### src/rtl/rr_arb_mux.sv
`default_nettype none
// ============================================================================
// Module   : rr_arb_mux
// Purpose  : CH-channel valid/ready funnel into one registered output, with
//            direct-select or round-robin arbitration. Optional packet lock
//            via macro RR_ARB_MUX_PKT_LOCK_EN.
// Revision : 1.0
// ============================================================================
module rr_arb_mux #(
    parameter int  CH = 4,
    parameter int  W  = 8,
    localparam int SW = $clog2(CH)
) (
    input  logic            clk,
    input  logic            rst_n,
    input  logic            mode,
    input  logic [SW-1:0]   sel,
    input  logic [CH*W-1:0] in_data,
    input  logic [CH-1:0]   in_valid,
`ifdef RR_ARB_MUX_PKT_LOCK_EN
    input  logic [CH-1:0]   in_last,
`endif
    output logic [CH-1:0]   in_ready,
    output logic [W-1:0]    out_data,
    output logic [SW-1:0]   out_ch,
    output logic            out_valid,
    input  logic            out_ready
);

    logic [W-1:0]  out_data_q, out_data_d;
    logic [SW-1:0] out_ch_q, out_ch_d;
    logic          out_valid_q, out_valid_d;
    logic [SW-1:0] ptr_q, ptr_d;

    logic [CH-1:0] grant;
    logic [SW-1:0] gnt_id;
    logic [W-1:0]  gnt_data;
    logic [SW-1:0] rr_idx;
    logic          found;
    logic          load;
    logic          xfer;

`ifdef RR_ARB_MUX_PKT_LOCK_EN
    logic          lock_q, lock_d;
    logic [SW-1:0] lock_id_q, lock_id_d;
`endif

    always_comb begin
        grant  = '0;
        found  = 1'b0;
        rr_idx = '0;
`ifdef RR_ARB_MUX_PKT_LOCK_EN
        // A locked packet owns the grant regardless of mode/sel.
        if (lock_q) begin
            grant[lock_id_q] = in_valid[lock_id_q];
        end else
`endif
        if (!mode) begin
            grant[sel] = in_valid[sel];
        end else begin
            // CH is a power of two, so the SW-bit add wraps modulo CH.
            for (int k = 0; k < CH; k++) begin
                rr_idx = ptr_q + SW'(k);
                if (!found && in_valid[rr_idx]) begin
                    grant[rr_idx] = 1'b1;
                    found         = 1'b1;
                end
            end
        end
    end

    always_comb begin
        gnt_id   = '0;
        gnt_data = '0;
        for (int i = 0; i < CH; i++) begin
            if (grant[i]) begin
                gnt_id   = SW'(i);
                gnt_data = in_data[i*W +: W];
            end
        end
    end

    assign load     = !out_valid_q || out_ready;
    assign in_ready = grant & {CH{load & rst_n}};
    assign xfer     = |(in_valid & in_ready);

    always_comb begin
        out_valid_d = out_valid_q;
        out_data_d  = out_data_q;
        out_ch_d    = out_ch_q;
        ptr_d       = ptr_q;
`ifdef RR_ARB_MUX_PKT_LOCK_EN
        lock_d      = lock_q;
        lock_id_d   = lock_id_q;
`endif
        if (xfer) begin
            out_valid_d = 1'b1;
            out_data_d  = gnt_data;
            out_ch_d    = gnt_id;
`ifdef RR_ARB_MUX_PKT_LOCK_EN
            if (in_last[gnt_id]) begin
                lock_d = 1'b0;
                if (mode) begin
                    ptr_d = gnt_id + SW'(1);
                end
            end else begin
                lock_d    = 1'b1;
                lock_id_d = gnt_id;
            end
`else
            if (mode) begin
                ptr_d = gnt_id + SW'(1);
            end
`endif
        end else if (load) begin
            out_valid_d = 1'b0;
        end
    end

    always_ff @(posedge clk or negedge rst_n) begin
        if (!rst_n) begin
            out_valid_q <= 1'b0;
            out_data_q  <= '0;
            out_ch_q    <= '0;
            ptr_q       <= '0;
`ifdef RR_ARB_MUX_PKT_LOCK_EN
            lock_q      <= 1'b0;
            lock_id_q   <= '0;
`endif
        end else begin
            out_valid_q <= out_valid_d;
            out_data_q  <= out_data_d;
            out_ch_q    <= out_ch_d;
            ptr_q       <= ptr_d;
`ifdef RR_ARB_MUX_PKT_LOCK_EN
            lock_q      <= lock_d;
            lock_id_q   <= lock_id_d;
`endif
        end
    end

    assign out_valid = out_valid_q;
    assign out_data  = out_data_q;
    assign out_ch    = out_ch_q;

endmodule
`default_nettype wire

### config.mk
export PLATFORM = asap7
export DESIGN_NAME = rr_arb_mux
export DESIGN_NICKNAME = d
export VERILOG_FILES = /design/src/rtl/rr_arb_mux.sv
export SDC_FILE = /design/constraint.sdc
export NUM_CORES = 1
export LEC_CHECK = 0
export BUFFER_PORTS_ARGS = -buffer_cell BUFx2_ASAP7_75t_R
export CAP_MARGIN = 10
export CORE_ASPECT_RATIO = 1.4
export CORE_MARGIN = 3
export CORE_UTILIZATION = 33
export CORNER = BC
export CTS_CLUSTER_SIZE = 12
export DETAILED_ROUTE_END_ITERATION = 6
export PLACE_DENSITY = 0.71
export RECOVER_POWER = 50
export SKIP_LAST_GASP = 1
export SYNTH_ARGS = -nofsm -noshare
export SYNTH_HDL_FRONTEND = slang
export SYNTH_SLANG_ARGS = --single-unit
### constraint.sdc
# times in ps, capacitances in fF
create_clock -name clk -period 615 [get_ports clk]
set_input_delay 92.25 -clock clk [delete_from_list [all_inputs] [get_ports clk]]
set_output_delay 92.25 -clock clk [all_outputs]
set_load 3 [all_outputs]
==> results of run 1 <==
sequential cells by signal (all words and copies together), names as in the netlist:
signal and flops:
out_ch 2, out_data 8, out_valid 1, ptr_q 2
cells by family after synthesis:
logic type,count (synthesis)
compound gates,45
simple gates,43
flops,13
other cells,1
buf+inv,26
metrics by stage:
stage	std cells	hold slack, ps	power [W]	setup slack (ps)
floorplan	140	50.7	0.000138	303
global placement	247	49.7	0.000160	280
detailed placement	247	49.7	0.000160	279
CTS	251	50.2	0.000179	276
global route	251	52.3	0.000186	267
finish	251	49.6	0.000178	274
layout make-up:
type / instances / area share (%)
Clock buffer: 4 / 1.31
Inverter: 17 / 3.34
Multi-Input combinational cell: 88 / 44.5
Sequential cell: 13 / 22.1
Tap cell: 60 / 7.85
Tie cell: 13 / 2.55
Timing Repair Buffer: 56 / 18.3
worst max-delay path by stage:
stage | from | end | depth (start not counted)
2_1_floorplan | in_valid[1] | in_ready[0] | 7
3_3_place_gp | in_valid[2] | in_ready[0] | 6
3_5_place_dp | in_valid[2] | in_ready[0] | 6
4_1_cts | ptr_q[1] | in_ready[0] | 5
5_1_grt | ptr_q[1] | in_ready[0] | 5
6_report | ptr_q[1] | in_ready[0] | 5
per-layer routing:
| metal | wire length, microns | global-route usage (%) | up-vias |
|---|---|---|---|
| M1 | - | - | 587 |
| M2 | 156 | 5.98 | 769 |
| M3 | 200 | 5.66 | 97 |
| M4 | 82 | 2.65 | 33 |
| M5 | 73 | 3.33 | 2 |
| M6 | 0 | 0 | 0 |
| M7 | 0 | 0 | - |
critical path: cells and delay by family (launching register included):
kind                   cells  cell delay [ps]
DFF                        1               74
buffers and inverters      1               17
AOI/OAI and AO/OA          1               43
and+or+nand+nor            3               78
report_power, final:
| group | switching [W] | total, W | internal, W |
|---|---|---|---|
| logic | 0.0000478 | 0.0000962 | 0.0000484 |
| clock network | 0.0000109 | 0.0000195 | 0.00000866 |
| registers | 0.0000129 | 0.0000619 | 0.0000489 |
cell usage in the layout (no fill, tap or decap), types with 2 or more instances in the layout:
master / synthesis / final
AND2x2: 7 / 7
AND2x4: 2 / 2
AND3x1: 2 / 2
AO21x1: 3 / 3
AO221x1: 9 / 9
AO22x1: 8 / 8
AOI21x1: 2 / 2
AOI22x1: 2 / 2
BUFx2: 3 / 60
DFFASRHQNx1: 13 / 13
INVx1: 17 / 17
NAND2x1: 11 / 11
NOR2x1: 4 / 4
NOR3x1: 3 / 3
OA211x2: 11 / 11
OA21x2: 4 / 4
OAI21x1: 2 / 2
OR4x1: 10 / 10
TIEHIx1: 1 / 13
==> results.json, run 1 <==
{
  "critPathSlowestCell": "DFFASRHQNx1",
  "rows": 30,
  "ys_seq_area_share_pct": 29.4,
  "drtPass1Iterations": 2,
  "cts_resized": 0,
  "ir_drop_mv": 1.27,
  "maxSlewHeadroom_pct": 75.1,
  "rsz0062_at_grt": "no",
  "num_io_pins": 57,
  "gp_congestion": 0.514,
  "clk_root_buffer_cell": "BUFx2",
  "place_area_sq_um": 22.0,
  "ctsHtreeMaxLevel": 1,
  "fin_util_pct": 45.9,
  "die_width_microns": 12.0,
  "critical_path_class": "reg2out",
  "synthTopCellsByArea": "DFFASRHQNx1 29%, AO221x1 7.8%, OA211x2 7.7%",
  "synth-simple-area-share_pct": 25.6,
  "die_y_microns": 14.4,
  "avgSynthCellArea_sq_um": 0.131,
  "crit_path_max_fanout": 18,
  "outcome": "complete, no violations",
  "critPathMaxStageDelay_ps": 74,
  "crit_path_end_kind": "output pin",
  "yosysMostFrequentCell": "INVx1",
  "syn-cell-area_sq_um": 16.7,
  "total_leakage_power_nw": 10.4,
  "cp.required_ps": 523,
  "cts_buffers": 3,
  "cts_tree": "built",
  "grt_pass1_wl_microns": 763,
  "r2r_cells": 6,
  "synth-main-ff-cell": "DFFASRHQNx1",
  "drv_slew": 0,
  "place_hpwl_microns": 432,
  "min_from": "out_ch[1]",
  "grt-ovfl-total": 0,
  "reg2reg_to": "out_data[0]",
  "synth_compound_area_share_pct": 33.7,
  "synthTopCellsByCount": "17 x INVx1, 13 x DFFASRHQNx1, 11 x NAND2x1, 11 x OA211x2, 10 x OR4x1",
  "finalWirelength_microns": 512,
  "io_buffers": 56,
  "area_growth_pct": 33.2,
  "synth-xor-area-share_pct": 0,
  "yosys.area_share.adder_pct": 0,
  "cts_sinks": 13,
  "wl_per_cell_microns": 2.04,
  "clockBufferDepth": 2,
  "cp.arrival_ps": 249,
  "reg2reg_from": "ptr_q[1]",
  "grt_usage_pct": 3.50,
  "cp-start-kind": "flip-flop",
  "fin_area_sq_um": 22.3,
  "yosys_warnings": 1,
  "vias": 1488,
  "min_path_cells": 2,
  "final-hold-violation-count": 0,
  "fmax_mhz": 2930,
  "r2r_slack_ps": 345,
  "vias_per_cell": 5.93,
  "synth_top_area_cell": "DFFASRHQNx1",
  "drc": 0,
  "synth.distinct_cells": 31,
  "fin_skew_ps": 1.97,
  "ys_async_sr_fraction_pct": 100,
  "synth_comb_area_leader": "compound AO/OA/AOI/OAI gates",
  "clk_latency_ps": 31,
  "synth_seq_cells": 13,
  "syn_inst": 128,
  "cts.clk_slew.worst_paths_ps": 18,
  "start_util_pct": 34.5,
  "report.final.setup_viol": 0,
  "fin_tns_setup_ps": 0,
  "hold_end": "out_ch[1]",
  "nets": 234,
  "num_antenna_cells": 0,
  "hold_path.class": "reg2reg",
  "path_cells": "AND2x4 > OR4x1 > OA211x2 > AND2x2 > BUFx2",
  "layout-drive-gt1-share_pct": 46.1,
  "min_period_ps": 341,
  "hold_buffers": 0,
  "die_area_sq_um": 173,
  "ant_nets": 0,
  "worst_pin_slew_ps": 79.7,
  "cts_setup_buffers": 0,
  "core_sq_um": 48.6,
  "fin_crit_sh_pct": 55.5,
  "seqCellArea_sq_um": 4.93,
  "synth_top_area_share_pct": 29.4,
  "multi_input_area_sq_um": 9.93,
  "p_per_area_mw_per_mm2": 7970,
  "max_cap_violations": 0,
  "grt_pass1_vias": 1438,
  "fill_cells": 279,
  "grt_max_degree": 19,
  "drt_iter0_markers": 60
}
(Power assumes the default switching activity.)
==> run 2, diff against run 1 <==
--- a/config.mk
+++ b/config.mk
@@ -13,7 +13,7 @@
 export CORNER = BC
 export CTS_CLUSTER_SIZE = 12
 export DETAILED_ROUTE_END_ITERATION = 6
-export PLACE_DENSITY = 0.71
+export PLACE_DENSITY = 0.73
 export RECOVER_POWER = 50
 export SKIP_LAST_GASP = 1
 export SYNTH_ARGS = -nofsm -noshare
==> constraint.sdc (replaced) <==
# times in ps, capacitances in fF
create_clock -name clk -period 300 [get_ports clk]
set_input_delay 45 -clock clk [delete_from_list [all_inputs] [get_ports clk]]
set_output_delay 45 -clock clk [all_outputs]
set_load 3 [all_outputs]
==> results.json, run 2 (synthesis gave the netlist of run 1 again) <==
{
  "outcome": "complete, no violations",
  "clockBufferDepth": 2,
  "cts.clk_slew.worst_paths_ps": 19,
  "ctsHtreeMaxLevel": 1,
  "fin_tns_setup_ps": 0,
  "finalWirelength_microns": 506,
  "min_period_ps": 271,
  "max_cap_violations": 0,
  "fmax_mhz": 3690,
  "die_width_microns": 12.0,
  "hold_ws_ps": 16.3,
  "cp.arrival_ps": 226,
  "cp-start-kind": "flip-flop",
  "rsz0062_at_grt": "no",
  "clk_root_buffer_cell": "BUFx2",
  "die_y_microns": 14.4,
  "grt_pass1_wl_microns": 756,
  "r2r_cells": 6,
  "cts_buffers": 3,
  "grt_pass1_vias": 1393,
  "fill_cells": 276,
  "final-hold-violation-count": 0,
  "largest_reg_flops": 8,
  "report.final.setup_viol": 0,
  "fin_skew_ps": 1.00,
  "reg2reg_from": "ptr_q[0]",
  "layout-drive-gt1-share_pct": 46.4,
  "start_util_pct": 34.5,
  "grt_max_degree": 19,
  "cts_tree": "built",
  "cts_setup_buffers": 0,
  "drv_slew": 0,
  "critPathSlowestCell": "DFFASRHQNx1",
  "cp_common_cell": "AND2x2",
  "grt_usage_pct": 3.46,
  "vias_per_cell": 6.00,
  "ir_drop_mv": 2.47,
  "io_buffers": 56,
  "fin_crit_sh_pct": 90.4,
  "wl_per_cell_microns": 2.01,
  "layout_common_cells": "59 x BUFx2, 17 x INVx1, 13 x DFFASRHQNx1, 13 x TIEHIx1",
  "maxSlewHeadroom_pct": 76.5,
  "reg2reg_to": "out_data[3]",
  "num_io_pins": 57,
  "crit_path_end_kind": "output pin",
  "cts_sinks": 13,
  "grt-ovfl-total": 0,
  "num_antenna_cells": 0,
  "hold_buffers": 0,
  "gp_congestion": 0.511,
  "path_cells": "AND2x2 > OR5x1 > AOI22x1 > AND2x2 > BUFx2",
  "layout_commonest_cell": "BUFx2",
  "rows": 30,
  "cts_resized": 0,
  "drc": 0,
  "clk_latency_ps": 30,
  "crit_family": "simple AND/OR/NAND/NOR gates",
  "core_sq_um": 48.6,
  "drtPass1Iterations": 4,
  "hold_path.class": "in2async",
  "critical_path_class": "reg2out",
  "place_hpwl_microns": 436,
  "crit_path_max_fanout": 12,
  "vias": 1511,
  "drt_iter0_markers": 96,
  "cp_num_buf_inv": 1,
  "p_per_area_mw_per_mm2": 17100,
  "ant_nets": 0,
  "die_area_sq_um": 173,
  "r2r_slack_ps": 52,
  "worst_pin_slew_ps": 75.1,
  "critPathMaxStageDelay_ps": 61,
  "total_leakage_power_nw": 10.6,
  "area_growth_pct": 34.7,
  "cp.required_ps": 255,
  "nets": 235
}
run 2: cell types whose count changed in the layout (fill, tap and decap cells not counted), sizes merged:
cell / delta
BUF: +1
run 2: area by class of cell:
type	instances	area [sq um]	area share (%)
Inverter	17	0.744	3.30
Sequential cell	13	4.93	21.9
Multi-Input combinational cell	88	9.93	44.0
Timing Repair Buffer	57	4.17	18.5
Clock buffer	4	0.452	2.01
Tie cell	13	0.569	2.52
Tap cell	60	1.75	7.76
run 2: stage by stage:
stage	area (sq um)	std cells	setup slack [ps]	total power (W)	utilization, %
final	22.5	252	28.7	0.000385	46.4
after detailed placement	22.1	248	49.4	0.000331	45.5
after global routing	22.5	252	19.1	0.000401	46.4
after CTS	22.5	252	27.6	0.000388	46.4
after floorplan	17.3	140	78.0	0.000284	-
after global placement	22.1	248	51.1	0.000330	45.5
run 2: routing by layer:
layer  wire length [microns]  global-route usage (%)  part of all wire [%]  vias to the layer above
M1                         -                       -                     -                      589
M2                       144                    5.74                    28                      785
M3                       207                    5.73                    41                      104
M4                        81                    2.49                    16                       33
M5                        71                    3.42                    14                        0
M6                         0                       0                     0                        0
M7                         0                       0                     0                        -
run 2: how the worst max path moves through the flow:
stage | slack (ps) | from | to | depth (start not counted)
2_1_floorplan | 78 | in_valid[1] | out_data[0] | 8
3_3_place_gp | 51 | in_valid[2] | out_data[6] | 7
3_5_place_dp | 49 | in_valid[2] | out_data[7] | 7
4_1_cts | 28 | ptr_q[0] | in_ready[1] | 5
5_1_grt | 19 | ptr_q[0] | in_ready[1] | 5
6_report | 29 | ptr_q[0] | in_ready[1] | 5
run 2: worst reg2reg max path: stages (launching register included):
cell and delay (ps):
DFFASRHQNx1 61, AND2x4 23, OR4x1 25, OA211x2 42, AOI21x1 30, AO21x2 30
OA211x2 25
run 2: report_power, final:
part	internal (W)	switching [W]
logic	0.000101	0.000103
registers	0.000100	0.0000228
clock network	0.0000358	0.0000222
